The PDK used here is IHP SG13G2 with a modified .lib file: the timing, capacitance and power values were changed, while the .lef, .gds and wire RC files are unchanged. All results below are for the modified .lib, and differ from what the original PDK gives.

### src/rtl/clk_div_rst_seq.sv
// -----------------------------------------------------------------------------
// clk_div_rst_seq
//
// Purpose:
//   Waits for the PLL lock to be stable. Then it releases the per-channel
//   resets one channel at a time. For each channel it generates a divided
//   clock-enable pulse train and a square wave. Losing lock at any point after
//   lock was declared puts every channel back into reset and restarts the
//   whole sequence.
//
// Parameters:
//   NUM_CH        number of channels (1..16)
//   DIV_W         divisor width per channel
//   DEF_DIV       divisor loaded into every channel at reset
//   LOCK_CYCLES   consecutive synced-lock cycles needed to declare lock stable
//   SEQ_GAP       cycles between consecutive channel reset releases
//   SW_RST_CYCLES length of a software-requested channel reset
//
// Ports:
//   ref_clk       single clock, rising edge
//   ext_rst       asynchronous active-high reset
//   pll_lock_i    raw PLL lock (asynchronous to ref_clk)
//   div_i         per-channel divisor, channel k at [k*DIV_W +: DIV_W]
//   div_upd_i     one-cycle pulse that captures div_i into the shadow registers
//   ch_en_i       per-channel run enable
//   sw_rst_i      per-channel software reset request pulse
//   clk_en_o      one-cycle clock-enable pulse every N cycles per channel
//   clk_tgl_o     square wave that toggles on each clk_en_o pulse (period 2N)
//   rst_o         active-high channel resets
//   pll_locked_o  lock has been stable for LOCK_CYCLES cycles
//   seq_done_o    all channels released and the sequencer is running
// -----------------------------------------------------------------------------
module clk_div_rst_seq #(
    parameter int NUM_CH        = 4,
    parameter int DIV_W         = 8,
    parameter int DEF_DIV       = 1,
    parameter int LOCK_CYCLES   = 256,
    parameter int SEQ_GAP       = 16,
    parameter int SW_RST_CYCLES = 4
) (
    input  logic                    ref_clk,
    input  logic                    ext_rst,
    input  logic                    pll_lock_i,
    input  logic [NUM_CH*DIV_W-1:0] div_i,
    input  logic                    div_upd_i,
    input  logic [NUM_CH-1:0]       ch_en_i,
    input  logic [NUM_CH-1:0]       sw_rst_i,
    output logic [NUM_CH-1:0]       clk_en_o,
    output logic [NUM_CH-1:0]       clk_tgl_o,
    output logic [NUM_CH-1:0]       rst_o,
    output logic                    pll_locked_o,
    output logic                    seq_done_o
);

    localparam int LOCK_W = (LOCK_CYCLES   > 1) ? $clog2(LOCK_CYCLES)   : 1;
    localparam int GAP_W  = (SEQ_GAP       > 1) ? $clog2(SEQ_GAP)       : 1;
    localparam int HOLD_W = (SW_RST_CYCLES > 1) ? $clog2(SW_RST_CYCLES) : 1;
    localparam int IDX_W  = (NUM_CH        > 1) ? $clog2(NUM_CH)        : 1;

    // Terminal values of the down/up counters (count to "last", not to N)
    localparam logic [LOCK_W-1:0] LOCK_LAST = LOCK_W'(LOCK_CYCLES - 1);
    localparam logic [GAP_W-1:0]  GAP_LAST  = GAP_W'(SEQ_GAP - 1);
    localparam logic [HOLD_W-1:0] HOLD_LAST = HOLD_W'(SW_RST_CYCLES - 1);
    localparam logic [IDX_W-1:0]  IDX_LAST  = IDX_W'(NUM_CH - 1);
    localparam logic [DIV_W-1:0]  DEF_DIV_V = DIV_W'(DEF_DIV);

    typedef enum logic [1:0] {
        ST_WAIT_LOCK,
        ST_RELEASE,
        ST_RUN
    } state_t;

    // -------------------------------------------------------------------------
    // Lock synchroniser
    // -------------------------------------------------------------------------
    logic lock_meta_q;
    logic lock_sync_q;

    always_ff @(posedge ref_clk or posedge ext_rst) begin
        if (ext_rst) begin
            lock_meta_q <= 1'b0;
            lock_sync_q <= 1'b0;
        end else begin
            lock_meta_q <= pll_lock_i;
            lock_sync_q <= lock_meta_q;
        end
    end

    // -------------------------------------------------------------------------
    // Lock qualification and reset release sequencer
    // -------------------------------------------------------------------------
    state_t             state_q;
    logic [LOCK_W-1:0]  lock_cnt_q;
    logic [GAP_W-1:0]   gap_cnt_q;
    logic [IDX_W-1:0]   idx_q;
    logic [NUM_CH-1:0]  rst_q;
    logic [HOLD_W-1:0]  hold_cnt_q [NUM_CH];
    logic               locked_q;
    logic               done_q;

    always_ff @(posedge ref_clk or posedge ext_rst) begin
        if (ext_rst) begin
            state_q    <= ST_WAIT_LOCK;
            lock_cnt_q <= '0;
            gap_cnt_q  <= '0;
            idx_q      <= '0;
            rst_q      <= '1;
            locked_q   <= 1'b0;
            done_q     <= 1'b0;
            for (int k = 0; k < NUM_CH; k++) begin
                hold_cnt_q[k] <= '0;
            end
        end else if ((state_q != ST_WAIT_LOCK) && !lock_sync_q) begin
            // Lock lost after it was declared: everything back into reset
            state_q    <= ST_WAIT_LOCK;
            lock_cnt_q <= '0;
            gap_cnt_q  <= '0;
            idx_q      <= '0;
            rst_q      <= '1;
            locked_q   <= 1'b0;
            done_q     <= 1'b0;
            for (int k = 0; k < NUM_CH; k++) begin
                hold_cnt_q[k] <= '0;
            end
        end else begin
            case (state_q)
                ST_WAIT_LOCK: begin
                    if (!lock_sync_q) begin
                        lock_cnt_q <= '0;
                    end else if (lock_cnt_q == LOCK_LAST) begin
                        // This is the LOCK_CYCLES-th consecutive high cycle
                        locked_q   <= 1'b1;
                        state_q    <= ST_RELEASE;
                        lock_cnt_q <= '0;
                        idx_q      <= '0;
                        gap_cnt_q  <= '0;
                    end else begin
                        lock_cnt_q <= lock_cnt_q + 1'b1;
                    end
                end

                ST_RELEASE: begin
                    if (gap_cnt_q != '0) begin
                        gap_cnt_q <= gap_cnt_q - 1'b1;
                    end else begin
                        rst_q[idx_q] <= 1'b0;
                        gap_cnt_q    <= GAP_LAST;
                        if (idx_q == IDX_LAST) begin
                            state_q <= ST_RUN;
                        end else begin
                            idx_q <= idx_q + 1'b1;
                        end
                    end
                end

                ST_RUN: begin
                    done_q <= 1'b1;
                    // Software resets: a new request restarts the hold
                    for (int k = 0; k < NUM_CH; k++) begin
                        if (sw_rst_i[k]) begin
                            rst_q[k]      <= 1'b1;
                            hold_cnt_q[k] <= HOLD_LAST;
                        end else if (rst_q[k]) begin
                            if (hold_cnt_q[k] == '0) begin
                                rst_q[k] <= 1'b0;
                            end else begin
                                hold_cnt_q[k] <= hold_cnt_q[k] - 1'b1;
                            end
                        end
                    end
                end

                default: begin
                    state_q <= ST_WAIT_LOCK;
                end
            endcase
        end
    end

    assign rst_o        = rst_q;
    assign pll_locked_o = locked_q;
    assign seq_done_o   = done_q;

    // -------------------------------------------------------------------------
    // Per-channel divider
    // -------------------------------------------------------------------------
    genvar gi;
    generate
        for (gi = 0; gi < NUM_CH; gi++) begin : g_ch
            logic [DIV_W-1:0] shadow_q;
            logic [DIV_W-1:0] act_q;
            logic [DIV_W-1:0] cnt_q;
            logic             en_q;
            logic             tgl_q;
            logic [DIV_W-1:0] last_cnt;
            logic             ch_run;
            logic             boundary;
            logic             en_d;

            // A divisor of 0 behaves like 1, so the last count is 0 in both cases
            assign last_cnt = (act_q == '0) ? '0 : (act_q - 1'b1);
            assign ch_run   = ch_en_i[gi] & ~rst_q[gi];
            assign boundary = (cnt_q == last_cnt);
            assign en_d     = ch_run & boundary;

            always_ff @(posedge ref_clk or posedge ext_rst) begin
                if (ext_rst) begin
                    shadow_q <= DEF_DIV_V;
                    act_q    <= DEF_DIV_V;
                    cnt_q    <= '0;
                    en_q     <= 1'b0;
                    tgl_q    <= 1'b0;
                end else begin
                    if (div_upd_i) begin
                        shadow_q <= div_i[gi*DIV_W +: DIV_W];
                    end
                    // Idle channels track the shadow directly. Running channels
                    // only pick it up at the end of a period. An update landing
                    // on a boundary is still in flight here and waits one period.
                    if (!ch_run || boundary) begin
                        act_q <= shadow_q;
                    end
                    cnt_q <= (ch_run && !boundary) ? (cnt_q + 1'b1) : '0;
                    en_q  <= en_d;
                    tgl_q <= rst_q[gi] ? 1'b0 : (tgl_q ^ en_d);
                end
            end

            assign clk_en_o[gi]  = en_q;
            assign clk_tgl_o[gi] = tgl_q;
        end
    endgenerate

endmodule

### config.mk
export PLATFORM = ihp-sg13g2
export DESIGN_NAME = clk_div_rst_seq
export DESIGN_NICKNAME = d
export VERILOG_FILES = /design/src/rtl/clk_div_rst_seq.sv
export SDC_FILE = /design/constraint.sdc
export NUM_CORES = 1
export LEC_CHECK = 0
export ABC_CLOCK_PERIOD_IN_PS = 4090
export BUFFER_PORTS_ARGS = -buffer_cell sg13g2_buf_2
export CORE_AREA = 20 20 164 167
export CTS_CLUSTER_DIAMETER = 50
export DETAILED_ROUTE_END_ITERATION = 8
export DIE_AREA = 0 0 184 187
export LIB_FILES = /design/modified/sg13g2_stdcell_typ_1p20V_25C.lib
export PLACE_DENSITY = 0.84
export REMOVE_ABC_BUFFERS = 1
export SLEW_MARGIN = 5
export SYNTH_ARGS = -nofsm -noshare
export SYNTH_HDL_FRONTEND = slang
export SYNTH_SLANG_ARGS = --single-unit
### constraint.sdc
create_clock -name ref_clk -period 4.09 [get_ports ref_clk]
set_input_delay 0.409 -clock ref_clk [delete_from_list [all_inputs] [get_ports ref_clk]]
set_output_delay 0.409 -clock ref_clk [all_outputs]
set_load 0.1 [all_outputs]
### ihp-sg13g2_excerpts/config.mk
# Excerpt of ihp-sg13g2/config.mk
# The design's config.mk overrides what is set with ?=.
export DONT_USE_CELLS += \
sg13g2_lgcp_1 \
sg13g2_sighold \
sg13g2_slgcp_1 \
sg13g2_dfrbp_2
export CORE_MARGIN ?= 17.5
export PLACE_DENSITY ?= 0.65
export MIN_ROUTING_LAYER    ?= Metal2
export MAX_ROUTING_LAYER    ?= Metal5
### ihp-sg13g2_excerpts/tech.lef
# Excerpt of ihp-sg13g2/lef/sg13g2_tech.lef
LAYER Metal2
  TYPE ROUTING ;
  DIRECTION VERTICAL ;
  PITCH 0.48 ;
  WIDTH 0.20 ;
END Metal2
LAYER Metal3
  TYPE ROUTING ;
  DIRECTION HORIZONTAL ;
  PITCH 0.42 ;
  WIDTH 0.20 ;
END Metal3
LAYER Metal4
  TYPE ROUTING ;
  DIRECTION VERTICAL ;
  PITCH 0.48 ;
  WIDTH 0.20 ;
END Metal4
LAYER Metal5
  TYPE ROUTING ;
  DIRECTION HORIZONTAL ;
  PITCH 0.42 ;
  WIDTH 0.20 ;
END Metal5
# Excerpt of ihp-sg13g2/lef/sg13g2_stdcell.lef
SITE CoreSite
  CLASS CORE ;
  SIZE 0.48 BY 3.78 ;
END CoreSite
### ihp-sg13g2_excerpts/setRC.tcl
# Excerpt of ihp-sg13g2/setRC.tcl
# kohm/um and pF/um, for estimates until the routed wires are extracted.
set_layer_rc -layer Metal2 -resistance 2.53519E-03 -capacitance 1.69121E-04
set_layer_rc -layer Metal3 -resistance 1.54329E-03 -capacitance 1.82832E-04
set_layer_rc -layer Metal4 -resistance 6.31424E-04 -capacitance 1.66454E-04
set_layer_rc -layer Metal5 -resistance 6.84051E-04 -capacitance 8.57431E-05
set_wire_rc -signal -resistance 2.07259E-03 -capacitance 1.73072E-04
set_wire_rc -clock -resistance 2.48603E-03 -capacitance 1.44812E-04
### ihp-sg13g2_excerpts/modified/cells.lib
/* modified .lib (not the original values) */
/* Excerpt of the modified library that the flow read. It holds, for a selection of cell families,
   the type with the most total area after synthesis of the first run. It also covers part of the
   worst setup path after synthesis of the first run. Delay tables are given for some arcs of that
   path, cut to the rows and columns near its slews and loads. Where several tables fit an arc's
   edges, the slowest sets its delay; tables that set no delay on this path are left out. The other
   tables are samples, cut to their first index points. Everything else is left out. */
/* /design/modified/sg13g2_stdcell_typ_1p20V_25C.lib (modified) */
library (sg13g2_stdcell_typ_1p20V_25C) {
  delay_model : table_lookup;
  capacitive_load_unit (1,pf);
  leakage_power_unit : "1pW";
  time_unit : "1ns";
  voltage_unit : "1V";
  input_threshold_pct_fall : 50;
  input_threshold_pct_rise : 50;
  nom_voltage : 1.2;
  output_threshold_pct_fall : 50;
  output_threshold_pct_rise : 50;
  slew_lower_threshold_pct_fall : 20;
  slew_lower_threshold_pct_rise : 20;
  slew_upper_threshold_pct_fall : 80;
  slew_upper_threshold_pct_rise : 80;
  power_lut_template (POWER_7x7ds1) {
    variable_1 : input_transition_time;
    variable_2 : total_output_net_capacitance;
  }
  lu_table_template (TIMING_DELAY_7x7ds1) {
    variable_1 : input_net_transition;
    variable_2 : total_output_net_capacitance;
  }
  power_lut_template (passive_POWER_7x1ds1) {
    variable_1 : input_transition_time;
  }
  cell (sg13g2_a21oi_1) {
    area : 9.072;
    cell_leakage_power : 146.531;
    pin (Y) {
      direction : "output";
      function : "!((A1*A2)+B1)";
      max_capacitance : 0.3;
      timing () {
        related_pin : "A1";
        timing_sense : negative_unate;
        timing_type : combinational;
        cell_rise (TIMING_DELAY_7x7ds1) {
          index_1 ("0.0186, 0.0966, 0.174");
          index_2 ("0.001, 0.0234, 0.039");
          values ( \
            "0.0398737, 0.151898, 0.228426", \
            "0.0617506, 0.179488, 0.256376", \
            "0.0737261, 0.202684, 0.280551" \
          );
        }
      }
    }
    pin (A1) {
      direction : "input";
      capacitance : 0.00346601;
    }
    pin (A2) {
      direction : "input";
      capacitance : 0.00350691;
    }
    pin (B1) {
      direction : "input";
      capacitance : 0.00331003;
    }
  }
  cell (sg13g2_and2_1) {
    area : 9.072;
    cell_leakage_power : 243.57;
    pin (X) {
      direction : "output";
      function : "(A*B)";
      max_capacitance : 0.3;
      timing () {
        related_pin : "A";
        timing_sense : positive_unate;
        timing_type : combinational;
        cell_rise (TIMING_DELAY_7x7ds1) {
          index_1 ("0.0186, 0.0966, 0.174");
          index_2 ("0.001, 0.0234, 0.039");
          values ( \
            "0.0397785, 0.0810492, 0.107271", \
            "0.0590923, 0.100947, 0.127123", \
            "0.0717666, 0.114117, 0.140429" \
          );
        }
      }
    }
    pin (A) {
      direction : "input";
      capacitance : 0.0033816;
    }
    pin (B) {
      direction : "input";
      capacitance : 0.00337304;
    }
  }
  cell (sg13g2_buf_1) {
    area : 7.2576;
    cell_leakage_power : 172.095;
    pin (X) {
      direction : "output";
      function : "A";
      max_capacitance : 0.3;
    }
    pin (A) {
      direction : "input";
      capacitance : 0.0028066;
    }
  }
  cell (sg13g2_buf_4) {
    area : 14.5152;
    pin (X) {
      direction : "output";
      function : "A";
      max_capacitance : 1.2;
      timing () {
        related_pin : "A";
        timing_sense : positive_unate;
        timing_type : combinational;
        cell_rise (TIMING_DELAY_7x7ds1) {
          index_1 ("0.0966, 0.174");
          index_2 ("0.001, 0.0936, 0.156");
          values ( \
            "0.104683, 0.176099, 0.216827", \
            "0.132124, 0.205841, 0.246411" \
          );
        }
      }
    }
    pin (A) {
      direction : "input";
      capacitance : 0.00459067;
    }
  }
  cell (sg13g2_dfrbpq_1) {
    area : 48.9888;
    cell_leakage_power : 867.877;
    pin (Q) {
      direction : "output";
      function : "IQ";
      max_capacitance : 0.3;
      timing () {
        related_pin : "CLK";
        timing_sense : non_unate;
        timing_type : rising_edge;
        cell_rise (TIMING_DELAY_7x7ds1) {
          index_1 ("0.0186, 0.0966, 0.174");
          index_2 ("0.001, 0.0234, 0.039");
          values ( \
            "0.126613, 0.17946, 0.214546", \
            "0.157045, 0.210359, 0.245539", \
            "0.177837, 0.231053, 0.266224" \
          );
        }
      }
    }
    pin (CLK) {
      direction : "input";
      capacitance : 0.00301895;
      internal_power () {
        rise_power (passive_POWER_7x1ds1) {
          index_1 ("0.0186, 0.0966");
          values ( \
            "0.0161283, 0.0155643" \
          );
        }
      }
    }
    pin (D) {
      direction : "input";
      capacitance : 0.00154739;
    }
    pin (RESET_B) {
      direction : "input";
      capacitance : 0.00554446;
    }
    ff (IQ,IQN) {
      clear : "RESET_B'";
      clocked_on : "CLK";
      next_state : "D";
    }
  }
  cell (sg13g2_inv_1) {
    area : 5.4432;
    cell_leakage_power : 64.8933;
    pin (Y) {
      direction : "output";
      function : "!(A)";
      max_capacitance : 0.3;
      timing () {
        related_pin : "A";
        timing_sense : negative_unate;
        timing_type : combinational;
        cell_rise (TIMING_DELAY_7x7ds1) {
          index_1 ("0.0186, 0.0966, 0.174");
          index_2 ("0.001, 0.0234");
          values ( \
            "0.0148066, 0.0611258", \
            "0.02868, 0.0917129", \
            "0.0356107, 0.115942" \
          );
        }
      }
    }
    pin (A) {
      direction : "input";
      capacitance : 0.00378503;
    }
  }
  cell (sg13g2_mux2_1) {
    area : 18.144;
    cell_leakage_power : 221.705;
    pin (X) {
      direction : "output";
      function : "(!S*A0)+(S*A1)";
      max_capacitance : 0.3;
      timing () {
        related_pin : "S";
        timing_sense : negative_unate;
        timing_type : combinational;
        when : "(A0 * !A1)";
        cell_fall (TIMING_DELAY_7x7ds1) {
          index_1 ("0.0186, 0.0966, 0.174");
          index_2 ("0.001, 0.0234");
          values ( \
            "0.0831642, 0.12281", \
            "0.103195, 0.142798", \
            "0.11596, 0.155492" \
          );
        }
      }
      internal_power () {
        related_pin : "S";
        rise_power (POWER_7x7ds1) {
          index_1 ("0.0186, 0.0966, 0.174");
          index_2 ("0.001, 0.0234");
          values ( \
            "0.00807833, 0.00841706", \
            "0.00799703, 0.00831859", \
            "0.00796926, 0.00822781" \
          );
        }
      }
    }
    pin (A0) {
      direction : "input";
      capacitance : 0.00258591;
    }
    pin (A1) {
      direction : "input";
      capacitance : 0.00268269;
    }
    pin (S) {
      direction : "input";
      capacitance : 0.00469679;
    }
  }
  cell (sg13g2_nand3_1) {
    area : 9.072;
    cell_leakage_power : 83.6974;
    pin (Y) {
      direction : "output";
      function : "!(A*B*C)";
      max_capacitance : 0.3;
    }
    pin (A) {
      direction : "input";
      capacitance : 0.00406048;
    }
    pin (B) {
      direction : "input";
      capacitance : 0.00424338;
    }
    pin (C) {
      direction : "input";
      capacitance : 0.00420063;
    }
  }
  cell (sg13g2_nand4_1) {
    area : 10.8864;
    pin (Y) {
      direction : "output";
      function : "!(A*B*C*D)";
      max_capacitance : 0.3;
      timing () {
        related_pin : "D";
        timing_sense : negative_unate;
        timing_type : combinational;
        cell_fall (TIMING_DELAY_7x7ds1) {
          index_1 ("0.0186, 0.0966, 0.174");
          index_2 ("0.001, 0.0234");
          values ( \
            "0.0879337, 0.276543", \
            "0.115322, 0.307384", \
            "0.13409, 0.332242" \
          );
        }
      }
    }
    pin (A) {
      direction : "input";
      capacitance : 0.00404815;
    }
    pin (B) {
      direction : "input";
      capacitance : 0.00424458;
    }
    pin (C) {
      direction : "input";
      capacitance : 0.00427099;
    }
    pin (D) {
      direction : "input";
      capacitance : 0.00422907;
    }
  }
  cell (sg13g2_nor2_1) {
    area : 7.2576;
    cell_leakage_power : 108.63;
    pin (Y) {
      direction : "output";
      function : "!(A+B)";
      max_capacitance : 0.3;
      internal_power () {
        related_pin : "B";
        rise_power (POWER_7x7ds1) {
          index_1 ("0.0186, 0.0966");
          index_2 ("0.001, 0.0234");
          values ( \
            "0.00270526, 0.00321125", \
            "0.00260423, 0.00290449" \
          );
        }
      }
    }
    pin (A) {
      direction : "input";
      capacitance : 0.00297987;
    }
    pin (B) {
      direction : "input";
      capacitance : 0.00286068;
    }
  }
  cell (sg13g2_nor2b_2) {
    area : 12.7008;
    pin (Y) {
      direction : "output";
      function : "!(A+!B_N)";
      max_capacitance : 0.6;
      timing () {
        related_pin : "B_N";
        timing_sense : positive_unate;
        timing_type : combinational;
        cell_rise (TIMING_DELAY_7x7ds1) {
          index_1 ("0.0186, 0.0966");
          index_2 ("0.001, 0.0468");
          values ( \
            "0.0604891, 0.164766", \
            "0.0897697, 0.194138" \
          );
        }
      }
    }
    pin (A) {
      direction : "input";
      capacitance : 0.00555822;
    }
    pin (B_N) {
      direction : "input";
      capacitance : 0.00262686;
    }
  }
  cell (sg13g2_o21ai_1) {
    area : 9.072;
    cell_leakage_power : 196.292;
    pin (Y) {
      direction : "output";
      function : "!((A1+A2)*B1)";
      max_capacitance : 0.3;
      timing () {
        related_pin : "B1";
        timing_sense : negative_unate;
        timing_type : combinational;
        when : "(!A1 * A2)";
        cell_rise (TIMING_DELAY_7x7ds1) {
          index_1 ("0.0186, 0.0966, 0.174");
          index_2 ("0.001, 0.0234, 0.039");
          values ( \
            "0.0264734, 0.104902, 0.157713", \
            "0.0504919, 0.148729, 0.202688", \
            "0.0631374, 0.185284, 0.243664" \
          );
        }
      }
    }
    pin (A1) {
      direction : "input";
      capacitance : 0.00407958;
    }
    pin (A2) {
      direction : "input";
      capacitance : 0.00404213;
    }
    pin (B1) {
      direction : "input";
      capacitance : 0.00388365;
    }
  }
  cell (sg13g2_or2_1) {
    area : 9.072;
    cell_leakage_power : 180.385;
    pin (X) {
      direction : "output";
      function : "(A+B)";
      max_capacitance : 0.3;
    }
    pin (A) {
      direction : "input";
      capacitance : 0.00229594;
    }
    pin (B) {
      direction : "input";
      capacitance : 0.00213632;
    }
  }
  cell (sg13g2_or4_1) {
    area : 14.5152;
    pin (X) {
      direction : "output";
      function : "(A+B+C+D)";
      max_capacitance : 0.3;
      timing () {
        related_pin : "C";
        timing_sense : positive_unate;
        timing_type : combinational;
        cell_fall (TIMING_DELAY_7x7ds1) {
          index_1 ("0.0186, 0.0966, 0.174");
          index_2 ("0.001, 0.0234");
          values ( \
            "0.142965, 0.217474", \
            "0.165004, 0.240063", \
            "0.183379, 0.259172" \
          );
        }
      }
    }
    pin (A) {
      direction : "input";
      capacitance : 0.0024067;
    }
    pin (B) {
      direction : "input";
      capacitance : 0.00232235;
    }
    pin (C) {
      direction : "input";
      capacitance : 0.00229188;
    }
    pin (D) {
      direction : "input";
      capacitance : 0.00221553;
    }
  }
  cell (sg13g2_xnor2_1) {
    area : 14.5152;
    cell_leakage_power : 198.662;
    pin (Y) {
      direction : "output";
      function : "!(A^B)";
      max_capacitance : 0.3;
      timing () {
        related_pin : "A";
        timing_sense : non_unate;
        timing_type : combinational;
        cell_rise (TIMING_DELAY_7x7ds1) {
          index_1 ("0.0186, 0.0966");
          index_2 ("0.001, 0.0234, 0.039");
          values ( \
            "0.0435169, 0.149132, 0.221078", \
            "0.0655502, 0.174866, 0.247103" \
          );
        }
      }
    }
    pin (A) {
      direction : "input";
      capacitance : 0.00522826;
    }
    pin (B) {
      direction : "input";
      capacitance : 0.00473213;
    }
  }
}
# results with the modified .lib
# Use of the excerpt's cells after synthesis of the first run
synth_cell_usage:
  columns: ["cell_type", "n", "total_area_um2"]
  rows:
  - ["dfrbpq_1", 136, 6662.5]
  - ["mux2_1", 64, 1161.2]
  - ["nor2_1", 72, 522.5]
  - ["xnor2_1", 31, 450.0]
  - ["o21ai_1", 47, 426.4]
  - ["a21oi_1", 37, 335.7]
  - ["buf_1", 38, 275.8]
  - ["nand3_1", 30, 272.2]
  - ["nand4_1", 19, 206.8]
  - ["inv_1", 34, 185.1]
  - ["and2_1", 17, 154.2]
  - ["or2_1", 11, 99.8]
  - ["buf_4", 6, 87.1]
  - ["or4_1", 6, 87.1]
  - ["nor2b_2", 1, 12.7]
  - ["other types (20)", 210, 2322.0]
  - ["total", 759, 13261.0]

# Worst setup path after synthesis of the first run, arc by arc
# No wires, ideal clock.
synth_launch:
  path_kind: "register to register"
  launch_clock_arrival_ns: 0.0000
synth_path_arcs:
  columns: ["cell_type", "pins", "edges", "input_slew_ns", "load_cap_pF", "arc_delay_ns", "t_out_ns"]
  rows:
  - ["dfrbpq_1", "CLK to Q", "rise to rise", 0.0000, 0.0108, 0.1424, 0.1424]
  - ["buf_8", "A to X", "rise to rise", 0.0444, 0.0285, 0.0736, 0.2160]
  - ["nor2b_2", "B_N to Y", "rise to rise", 0.0267, 0.0165, 0.0989, 0.3149]
  - ["nand3_1", "B to Y", "rise to fall", 0.0682, 0.0157, 0.1718, 0.4867]
  - ["or4_1", "C to X", "fall to fall", 0.1634, 0.0038, 0.1902, 0.6769]
  - ["o21ai_1", "B1 to Y", "fall to rise", 0.0395, 0.0044, 0.0456, 0.7225]
  - ["nand4_1", "D to Y", "rise to fall", 0.0845, 0.0093, 0.1818, 0.9043]
  - ["o21ai_1", "A2 to Y", "fall to rise", 0.1541, 0.0048, 0.1341, 1.0384]
  - ["buf_4", "A to X", "rise to rise", 0.1042, 0.0499, 0.1452, 1.1836]
  - ["buf_16", "A to X", "rise to rise", 0.0630, 0.0331, 0.0779, 1.2615]
  - ["mux2_1", "S to X", "rise to fall", 0.0225, 0.0016, 0.0852, 1.3467]
synth_capture:
  t_arrival_ns: 1.3467
  required_ns: 3.9949
  path_slack_ns: 2.6483

# results with the modified .lib
==> impl_metrics.toml, run 1 <==
[cts]
htreeDepth = 5
ctsResizeCount = 0
insertion_delay_ns = 0.36
cts.path.max_buffers = 3
number_of_sinks_driven_by_the_clock_tree = 136
clock_slew_seen_by_the_registers_of_the_worst_setup_and_hold_paths_ns = 0.02
cts_tree = "built"
clock-root-buffer = "buf_8"
cts-buffers-inserted = 49
cts_hold_repair.buffers = 0
postCtsSetupRepairBufs = 0

[drt]
antenna_violating_nets_left = 0
drt_first_pass_iters = 5
drc = 0
route.vias.total = 5853
wirelength_microns = 22830
detail_route.iter0.violations = 393
detail_route.vias_per_cell = 6.743
drt-wirelength-per-cell_microns = 26.30

[setup_path]
critical-path-slowest-cell = "or4_1"
critPathTopFamily = "simple AND/OR/NAND/NOR gates"
critical-path-top-cell-by-count = "buf_1"
crit_start_category = "flop"
cp.arrival_ns = 2.20
timing.critical_path.cells = "nor2b_1 -> buf_1 -> nand4_1 -> o21ai_1 -> a221oi_1 -> or4_1 -> nand3_1 -> buf_1 -> buf_1 -> mux2_1"
cp.buffers_inverters = 3
crit_path_end_kind = "flop"
crit_required_ns = 4.36
path_max_fanout = 8
delay_contributed_by_the_slowest_stage_of_the_critical_path_ns = 0.24
setup.worst_path.class = "flop to flop"

[global_route]
first_global_vias = 5785
gr-usage-metal4 = 0.001614
grt_start_max_net_pins = 17
grt.overflow.total = 0
grt_use_metal3 = 0.1241
grt_first_pass_wirelength_microns = 37630
use_metal2 = 0.2657
grt_antenna_before_repair = 0
global_route.usage.total = 0.09310
globalRoute.busiestLayer = "Metal2"

[synth]
postSynthCellCount = 759
yosys_register_bits = 136
avgSynthCellArea_sq_um = 17.47
synth_cell_type_count = 35
seq_area_frac_synth = 0.5024
synth.yosys.warnings = 1
mappedNetlistArea_sq_mm = 0.01326

[die]
die-area_sq_mm = 0.03441
num_rows = 38
core_area_sq_mm = 0.02062
floorplan.die.height_microns = 187
num_io_pins = 58
floorplan.initialDensity = 0.6433
die_w_microns = 184
num_tap_cells = 0

[placement]
place.gp.congestion = 0.5089
placed_cell_area_sq_mm = 0.01360
dp_slack_ns = 2.251
quantity_of_i_o_buffers_inserted_on_ports = 57
dp_hpwl_microns = 16370
dp_cells = 811

[sta]
final_setup_violations = 0
min_period_over_period = 0.4725
rsz_0062_raised_after_global_routing = "false"
finalClockSkew_ns = 0.004433
worst_pin_slew_ns = 0.3424
slew_viol_final = 0
fmax_mhz = 517.4
timing.final.hold_violations = 0
fanout_violations = 1
timing.final.ws_setup_ns = 2.157
post-route-min-period_ns = 1.933
slew-limit-headroom = 0.8634
final.setup.tns_ns = 0

[finish]
finalNonFillerCells = 868
finish.net_count = 906
diode_count = 0
post_route_cells_drive_above_1_share = 0.1440
area.growth.synth_to_final_pct = 14.42
stdcell_area_sq_mm = 0.01517

[worst_hold_path]
min_path_type = "input port to flop"

[power]
power.leakage_uw = 0.8022
peakVddDrop_mv = 5.617
power_density_over_the_cells_mw_per_mm2 = 355.2

[flow_run]
max_cap_violations = 0

[run_status]
violated_checks = "fanout limit"
run_status = "finished with violations"
## cell usage after synthesis, drive strengths merged
cell	instances	area (sq um)
a21o	9	114.3
a21oi	37	335.7
a221oi	9	130.6
a22oi	12	130.2
and2	17	154.2
and3	3	38.10
and4	3	45.36
buf	56	551.6
dfrbpq	136	6662
inv	35	192.3
mux2	70	1281
nand2	35	254.0
nand2b	20	181.4
nand3	30	272.2
nand3b	10	127.0
nand4	19	206.8
nor2	74	544.3
nor2b	23	212.3
nor3	29	263.1
nor4	7	76.20
o21ai	47	426.4
or2	11	99.79
or3	6	76.20
or4	6	87.09
xnor2	31	450.0
xor2	24	348.4
## worst register-to-register path: cells and delay by family, from the launching register on
| kind | cells | stage delay, ns |
|---|---|---|
| buf+inv | 3 | 0.55 |
| simple gates | 4 | 0.79 |
| mux | 1 | 0.12 |
| flops | 1 | 0.19 |
| compound gates | 2 | 0.21 |
## flip-flops by register name, indices dropped and copies added, names as in the netlist, 8 cells and up
signal and flops:
g_ch.act_q 32, g_ch.cnt_q 32, g_ch.shadow_q 32, hold_cnt_q 8, lock_cnt_q 8
## per-stage QoR
stage	hold slack [ns]	util	total power, uW
after detailed placement	0.1488	0.6596	3179
after floorplan	0.1483	-	3085
after CTS	0.1131	0.7361	5400
final	0.1278	0.7361	5390
after global routing	0.1048	0.7361	5510
after global placement	0.1501	0.6596	3160
## worst paths after layout
path / endpoint / slack, ns / cells past startpoint / from
hold reg to reg: lock_sync_q$_DFF_PP0_ / 0.15 / 0 / lock_meta_q$_DFF_PP0_
setup reg to reg: g_ch[0].act_q[7]$_DFFE_PP0P_ / 2.16 / 10 / g_ch[0].act_q[0]$_DFFE_PP1P_
max in group asynchronous: g_ch[0].shadow_q[7]$_DFFE_PP0P_ / 2.77 / 7 / ext_rst
hold / removal: lock_meta_q$_DFF_PP0_ / 0.13 / 1 / pll_lock_i
setup / recovery: g_ch[0].act_q[7]$_DFFE_PP0P_ / 2.16 / 10 / g_ch[0].act_q[0]$_DFFE_PP1P_
min in group asynchronous: g_ch[1].shadow_q[6]$_DFFE_PP0P_ / 0.43 / 3 / ext_rst
## logic make-up after synthesis
group,count (synthesis),share of synthesized area
simple gates,293,0.1989
flops,136,0.5024
compound gates,114,0.08575
buf+inv,91,0.05610
mux,70,0.09660
xor+xnor,55,0.06020
## power breakdown
part	switching [uW]	total, uW	internal [uW]
combinational	181	336	155
clock	541	2220	1680
sequential	73.8	2840	2760
## final cells by class
type	count	area, sq um
inverters	35	192.3
flip-flops and latches	136	6662
multi-input cells	532	5855
repair buffers	108	887.2
fillers	823	5441
clock buffers	57	1577
## cell usage in the layout, fill, tap and decap left out, drive strengths merged, types with 30 or more instances in the layout
master    n
inv      35
nand3    30
nor2     74
nand2    35
mux2     70
buf     165
dfrbpq  136
a21oi    37
o21ai    47
xnor2    31
## routing by layer
metal   vias up  wire length, microns
Metal5        -                     2
Metal1     2932                     -
Metal2     2667                 12630
Metal3      252                  9010
Metal4        2                  1191
Power figures use the tool's default switching activity.
==> run 2, diff against run 1 <==
--- a/config.mk
+++ b/config.mk
@@ -5,14 +5,15 @@
 export SDC_FILE = /design/constraint.sdc
 export NUM_CORES = 1
 export LEC_CHECK = 0
-export ABC_CLOCK_PERIOD_IN_PS = 4090
+export ABC_AREA = 1
+export ABC_CLOCK_PERIOD_IN_PS = 1800
 export BUFFER_PORTS_ARGS = -buffer_cell sg13g2_buf_2
-export CORE_AREA = 20 20 164 167
+export CORE_AREA = 20 20 168 171
 export CTS_CLUSTER_DIAMETER = 50
 export DETAILED_ROUTE_END_ITERATION = 8
-export DIE_AREA = 0 0 184 187
+export DIE_AREA = 0 0 188 191
 export LIB_FILES = /design/modified/sg13g2_stdcell_typ_1p20V_25C.lib
-export PLACE_DENSITY = 0.84
+export PLACE_DENSITY = 0.79
 export REMOVE_ABC_BUFFERS = 1
 export SLEW_MARGIN = 5
 export SYNTH_ARGS = -nofsm -noshare
==> constraint.sdc (replaced) <==
create_clock -name ref_clk -period 1.8 [get_ports ref_clk]
set_input_delay 0.18 -clock ref_clk [delete_from_list [all_inputs] [get_ports ref_clk]]
set_output_delay 0.18 -clock ref_clk [all_outputs]
set_load 0.1 [all_outputs]
# results with the modified .lib
==> run 2 against run 1 <==
Net effect: the run still ends with fanout limit unresolved; clock skew is 0.0025 ns higher; sequential share of layout area decreased by 1.1 points; via count shrank 6.0%; power rose by 120%; routed wire length shrank 9.1%; critical path depth increased by 4; die area rose by 4.4%; global-route usage shrank 1.2 points; clock power rose by 130%; synthesized cell count increased by 7.4%; critical path type unchanged; critical endpoint is now g_ch[0].act_q[2]$_DFFE_PP0P_.
==> impl_metrics.toml, run 2 <==
[drt]
detail_route.vias_per_cell = 5.603
drc = 0
wirelength_microns = 20750
route.vias.total = 5502
drt-wirelength-per-cell_microns = 21.13
wl_metal3_microns = 8288
wl_metal2_microns = 12060
routed-wl-metal4_microns = 401
drt_first_pass_iters = 4
detail_route.iter0.violations = 236
top_signal_layer_used = "Metal4"
antenna_violating_nets_left = 0

[finish]
regArea_sq_mm = 0.006662
most-common-layout-cells = "nor2_1 (194), dfrbpq_1 (136), inv_1 (131)"
area.growth.synth_to_final_pct = 20.17
stdcell_area_sq_mm = 0.01557
finish.net_count = 1020
diode_count = 0
area_of_the_multi_input_gates_sq_mm = 0.005118
post_route_cells_drive_above_1_share = 0.2026
final.fill_count = 947
reg_top3 = "g_ch.act_q (32), g_ch.cnt_q (32), g_ch.shadow_q (32)"
leading_cell_type_in_the_layout_fill_and_taps_excluded = "nor2_1"

[cts]
cts.path.max_buffers = 3
cts_tree = "built"
cts-buffers-inserted = 49
clock-root-buffer = "buf_8"
clock_slew_seen_by_the_registers_of_the_worst_setup_and_hold_paths_ns = 0.02
insertion_delay_ns = 0.37
ctsResizeCount = 0
htreeDepth = 5
number_of_sinks_driven_by_the_clock_tree = 136

[placement]
placed_cell_area_sq_mm = 0.01340
quantity_of_i_o_buffers_inserted_on_ports = 57
dp_hpwl_microns = 14670
place.gp.congestion = 0.5360

[power]
report.power.total_uw = 11920
peakVddDrop_mv = 12.29
power.leakage_uw = 0.9011
power_density_over_the_cells_mw_per_mm2 = 765.4

[die]
num_rows = 39
num_tap_cells = 0
core_area_sq_mm = 0.02179
die-area_sq_mm = 0.03591
floorplan.initialDensity = 0.5944
die_w_microns = 188
num_io_pins = 58
floorplan.die.height_microns = 191

[sta]
slew_viol_final = 0
final.setup.tns_ns = 0
min_period_over_period = 0.8514
timing.final.hold_violations = 0
fanout_violations = 1
final_setup_violations = 0
rsz_0062_raised_after_global_routing = "false"
slew-limit-headroom = 0.8839
worst_pin_slew_ns = 0.2911
fmax_mhz = 652.5
finalClockSkew_ns = 0.006949
post-route-min-period_ns = 1.533

[global_route]
grt_antenna_before_repair = 0
global_route.usage.total = 0.08119
grt_first_pass_wirelength_microns = 34470
grt.overflow.total = 0
grt_start_max_net_pins = 17
first_global_vias = 5657

[flow_run]
max_cap_violations = 0

[synth]
seq_area_frac_synth = 0.5143
synth_cell_type_count = 32
avgSynthCellArea_sq_um = 15.90
ys.flop_type = "dfrbpq_1"
synth_top_area_cells = "dfrbpq_1 (51%), nor2_1 (11%), inv_1 (5.5%), nor3_1 (5.4%), mux2_1 (4.6%)"
top_post_synthesis_cells_by_count = "nor2_1 (194), dfrbpq_1 (136), inv_1 (131)"
synth_top_cell_area_share = 0.5143
yosys_register_bits = 136
yosys.cell_count.top_type = "nor2_1"
postSynthCellCount = 815
mappedNetlistArea_sq_mm = 0.01295
synth.yosys.warnings = 1
post-synth-top-area-cell = "dfrbpq_1"

[setup_path]
crit_path_end_kind = "flop"
cp.arrival_ns = 1.80
crit_required_ns = 2.07
critical_path.startpoint = "g_ch[0].act_q[0]$_DFFE_PP1P_"
path_max_fanout = 7
crit_start_category = "flop"
worst_r2r_startpoint = "g_ch[0].act_q[0]$_DFFE_PP1P_"
timing.critical_path.to = "g_ch[0].act_q[2]$_DFFE_PP0P_"
r2r_end = "g_ch[0].act_q[2]$_DFFE_PP0P_"
r2r_cells = 14
setup.worst_path.class = "flop to flop"
rrSetupSlack_ns = 0.27

[run_status]
violated_checks = "fanout limit"
run_status = "finished with violations"

[worst_hold_path]
min_path_type = "input port to flop"
-- run 2: worst max-delay path: stages, from the launching register on --
cell and delay [ns]:
dfrbpq_1 0.19, inv_4 0.04, nor3_2 0.12, and4_2 0.14
and3_2 0.09, buf_1 0.15, nor3_1 0.05, nor2_1 0.07
nor2_2 0.04, and2_1 0.05, and2_1 0.05, nor2_2 0.13
buf_1 0.20, nor2_1 0.06, a21oi_2 0.04
-- run 2: final cells by class --
class	count	area share
clock buffers	57	0.1013
inverters	139	0.05047
multi-input cells	515	0.3288
flip-flops and latches	136	0.4280
repair buffers	135	0.09149
-- run 2: what timing repair did --
action | CTS | global route
hold buffers | 36 | 0
hold endpoints to repair | 33 | 0
setup buffers | 0 | 0
-- run 2: per-stage QoR --
step	instances	utilization	hold slack, ns	setup slack [ns]
detailed placement	889	0.6150	0.1565	0.3011
global route	982	0.7143	0.03057	0.1525
CTS	982	0.7143	0.02204	0.2790
finish	982	0.7143	0.04623	0.2674
floorplan	790	-	0.1483	-0.3184
global placement	889	0.6150	0.1586	0.3251
-- run 2: power breakdown --
group          internal [uW]  switching, uW
registers               6190           72.9
logic                    316            300
clock network           3810           1230
-- run 2: how the worst min path moves through the flow --
stage                                end  cells past startpoint             startpoint
6_report       hold_cnt_q[0]$_DFFE_PP0P_                      5            sw_rst_i[3]
5_1_grt           g_ch[2].en_q$_DFF_PP0_                      4             ch_en_i[2]
4_1_cts        hold_cnt_q[0]$_DFFE_PP0P_                      5            sw_rst_i[3]
3_5_place_dp       lock_sync_q$_DFF_PP0_                      0  lock_meta_q$_DFF_PP0_
3_3_place_gp       lock_sync_q$_DFF_PP0_                      0  lock_meta_q$_DFF_PP0_
2_1_floorplan      lock_sync_q$_DFF_PP0_                      0  lock_meta_q$_DFF_PP0_
-- run 2: kinds of logic after synthesis --
family / synth area share
buffers and inverters: 0.09062
AND/OR/NAND/NOR: 0.2494
multiplexers: 0.04622
XOR/XNOR: 0.03025
flip-flops: 0.5143
AO/OA/AOI/OAI: 0.06918
-- run 2: per-layer routing --
layer / GRT usage / vias up
Metal2: 0.2218 / 2396
Metal1: - / 3027
Metal4: 0 / 0
Metal5: 0 / -
Metal3: 0.1162 / 79
==> run 3, diff against run 2 <==
--- a/config.mk
+++ b/config.mk
@@ -8,13 +8,14 @@
 export ABC_AREA = 1
 export ABC_CLOCK_PERIOD_IN_PS = 1800
 export BUFFER_PORTS_ARGS = -buffer_cell sg13g2_buf_2
-export CORE_AREA = 20 20 168 171
+export CORE_AREA = 20 20 259 262
 export CTS_CLUSTER_DIAMETER = 50
 export DETAILED_ROUTE_END_ITERATION = 8
-export DIE_AREA = 0 0 188 191
+export DIE_AREA = 0 0 279 282
 export LIB_FILES = /design/modified/sg13g2_stdcell_typ_1p20V_25C.lib
-export PLACE_DENSITY = 0.79
+export PLACE_DENSITY = 0.34
 export REMOVE_ABC_BUFFERS = 1
+export SKIP_CTS_REPAIR_TIMING = 1
 export SLEW_MARGIN = 5
 export SYNTH_ARGS = -nofsm -noshare
 export SYNTH_HDL_FRONTEND = slang
# results with the modified .lib
==> run 3 against run 2 <==
Net effect: die area increased by 120%; highest routed layer unchanged; utilization fell by 44 points; routed wire length rose by 15%; sequential power about the same; critical endpoint is now g_ch[0].act_q[4]$_DFFE_PP0P_; fmax rose by 3.3%; the flow still finishes with violations (fanout limit); worst setup slack improved by 0.049 ns; critical path depth unchanged; register-to-register slack better by 0.05 ns; sequential share of layout area is essentially flat; final area about the same; combinational power about the same; via count shrank 2.5%.
==> impl_metrics.toml, run 3 (synthesized netlist as in run 2, its figures left out) <==
[run_status]
run_status = "finished with violations"
violated_checks = "fanout limit"

[sta]
fanout_violations = 1
slew_viol_final = 0
rsz_0062_raised_after_global_routing = "false"
fmax_mhz = 674.2
finalClockSkew_ns = 0.01827
post-route-min-period_ns = 1.483
timing.final.ws_setup_ns = 0.3167
min_period_over_period = 0.8241
final_setup_violations = 0
timing.final.hold_violations = 0
worst_hold_check_slack_ns = 0.03801
worst_pin_slew_ns = 0.2635
slew-limit-headroom = 0.8949

[global_route]
grt.overflow.total = 0
grt_first_pass_wirelength_microns = 37990
global_route.usage.total = 0.04153
first_global_vias = 5721
grt_antenna_before_repair = 0
grt_start_max_net_pins = 17

[setup_path]
setup.worst_path.class = "flop to flop"
worst_r2r_startpoint = "g_ch[0].act_q[0]$_DFFE_PP1P_"
path_max_fanout = 8
cp.arrival_ns = 1.77
crit_required_ns = 2.09
crit_start_category = "flop"
critical_path.startpoint = "g_ch[0].act_q[0]$_DFFE_PP1P_"
crit_path_end_kind = "flop"

[finish]
finalNonFillerCells = 983
reg_top3 = "g_ch.act_q (32), g_ch.cnt_q (32), g_ch.shadow_q (32)"
diode_count = 0
finish.net_count = 1021
leading_cell_type_in_the_layout_fill_and_taps_excluded = "nor2_1"
final.fill_count = 3880
postLayoutCoreUtil = 0.2742
most-common-layout-cells = "nor2_1 (194), dfrbpq_1 (136), inv_1 (131)"
post_route_cells_drive_above_1_share = 0.2055
area.growth.synth_to_final_pct = 20.22

[drt]
detail_route.vias_per_cell = 5.459
drt-wirelength-per-cell_microns = 24.29
antenna_violating_nets_left = 0
detail_route.iter0.violations = 157
wirelength_microns = 23880
drc = 0
route.vias.total = 5366
drt_first_pass_iters = 4

[placement]
quantity_of_i_o_buffers_inserted_on_ports = 57
dp_cells = 890
dp_hpwl_microns = 18190
dp_slack_ns = 0.2779
place.gp.congestion = 0.4861

[cts]
insertion_delay_ns = 0.38
cts.path.max_buffers = 3
clock-root-buffer = "buf_8"
htreeDepth = 5
cts_tree = "built"
number_of_sinks_driven_by_the_clock_tree = 136
clock_slew_seen_by_the_registers_of_the_worst_setup_and_hold_paths_ns = 0.03
cts-buffers-inserted = 49

[die]
num_tap_cells = 0
floorplan.initialDensity = 0.2280
floorplan.die.height_microns = 282
num_rows = 63
die-area_sq_mm = 0.07868
die_w_microns = 279
num_io_pins = 58
core_area_sq_mm = 0.05681

[flow_run]
max_cap_violations = 0

[power]
power_density_over_the_cells_mw_per_mm2 = 770.3
power.leakage_uw = 5.038
report.power.total_uw = 12000
peakVddDrop_mv = 11.41

[worst_hold_path]
min-delay-start = "sw_rst_i[0]"
min_path_type = "input port to flop"
run 3: cell types whose count changed in the layout (fill, tap and decap cells not counted):
cell | before | now
buf_2 | 65 | 69
buf_1 | 40 | 38
buf_4 | 2 | 1
run 3: metal layers:
metal / vias up / wire length [microns] / track usage
Metal1: 3017 / - / -
Metal2: 2341 / 13350 / 0.09995
Metal3: 8 / 10510 / 0.06894
Metal4: 0 / 17 / 0
Metal5: - / 0 / 0
run 3: path summary, 6_finish.rpt:
path                       cells after the start  slack (ns)                              end
max                                           14        0.32     g_ch[0].act_q[4]$_DFFE_PP0P_
min                                            5        0.04        hold_cnt_q[6]$_DFFE_PP0P_
max reg2reg                                   14        0.32     g_ch[0].act_q[4]$_DFFE_PP0P_
min reg2reg                                    0        0.16            lock_sync_q$_DFF_PP0_
max in group asynchronous                      4        1.13     g_ch[3].act_q[4]$_DFFE_PP0P_
min in group asynchronous                      2        0.12  g_ch[1].shadow_q[3]$_DFFE_PP0P_
run 3: power by group:
part / switching [uW] / total, uW / internal [uW]
logic: 299 / 614 / 314
clock network: 1300 / 5120 / 3810
registers: 74.0 / 6260 / 6190
run 3: area by class of cell:
cell class	count	area [sq um]	area share
clock buffer	57	1577	0.1012
sequential	136	6662	0.4278
inverter	139	785.6	0.05044
multi-input combinational	515	5118	0.3286
timing repair buffer	136	1432	0.09192
run 3: worst max-delay path: stages (launching register included):
cell and delay [ns]:
dfrbpq_1 0.19, inv_4 0.04, nor3_2 0.12, and4_2 0.14, and3_2 0.09, buf_1 0.15
nor3_1 0.05, nor2_1 0.06, nor2_2 0.03, and2_1 0.05, and2_1 0.05, nor2_2 0.14
buf_2 0.18, nor2_1 0.05, a21oi_2 0.04
run 3: stage by stage:
| stage | cell area [sq um] | setup TNS, ns |
|---|---|---|
| after floorplan | 12570 | -43.30 |
| after detailed placement | 13410 | 0 |
| after CTS | 14990 | 0 |
| after global routing | 15570 | 0 |
| after global placement | 13410 | 0 |
| final | 15570 | 0 |
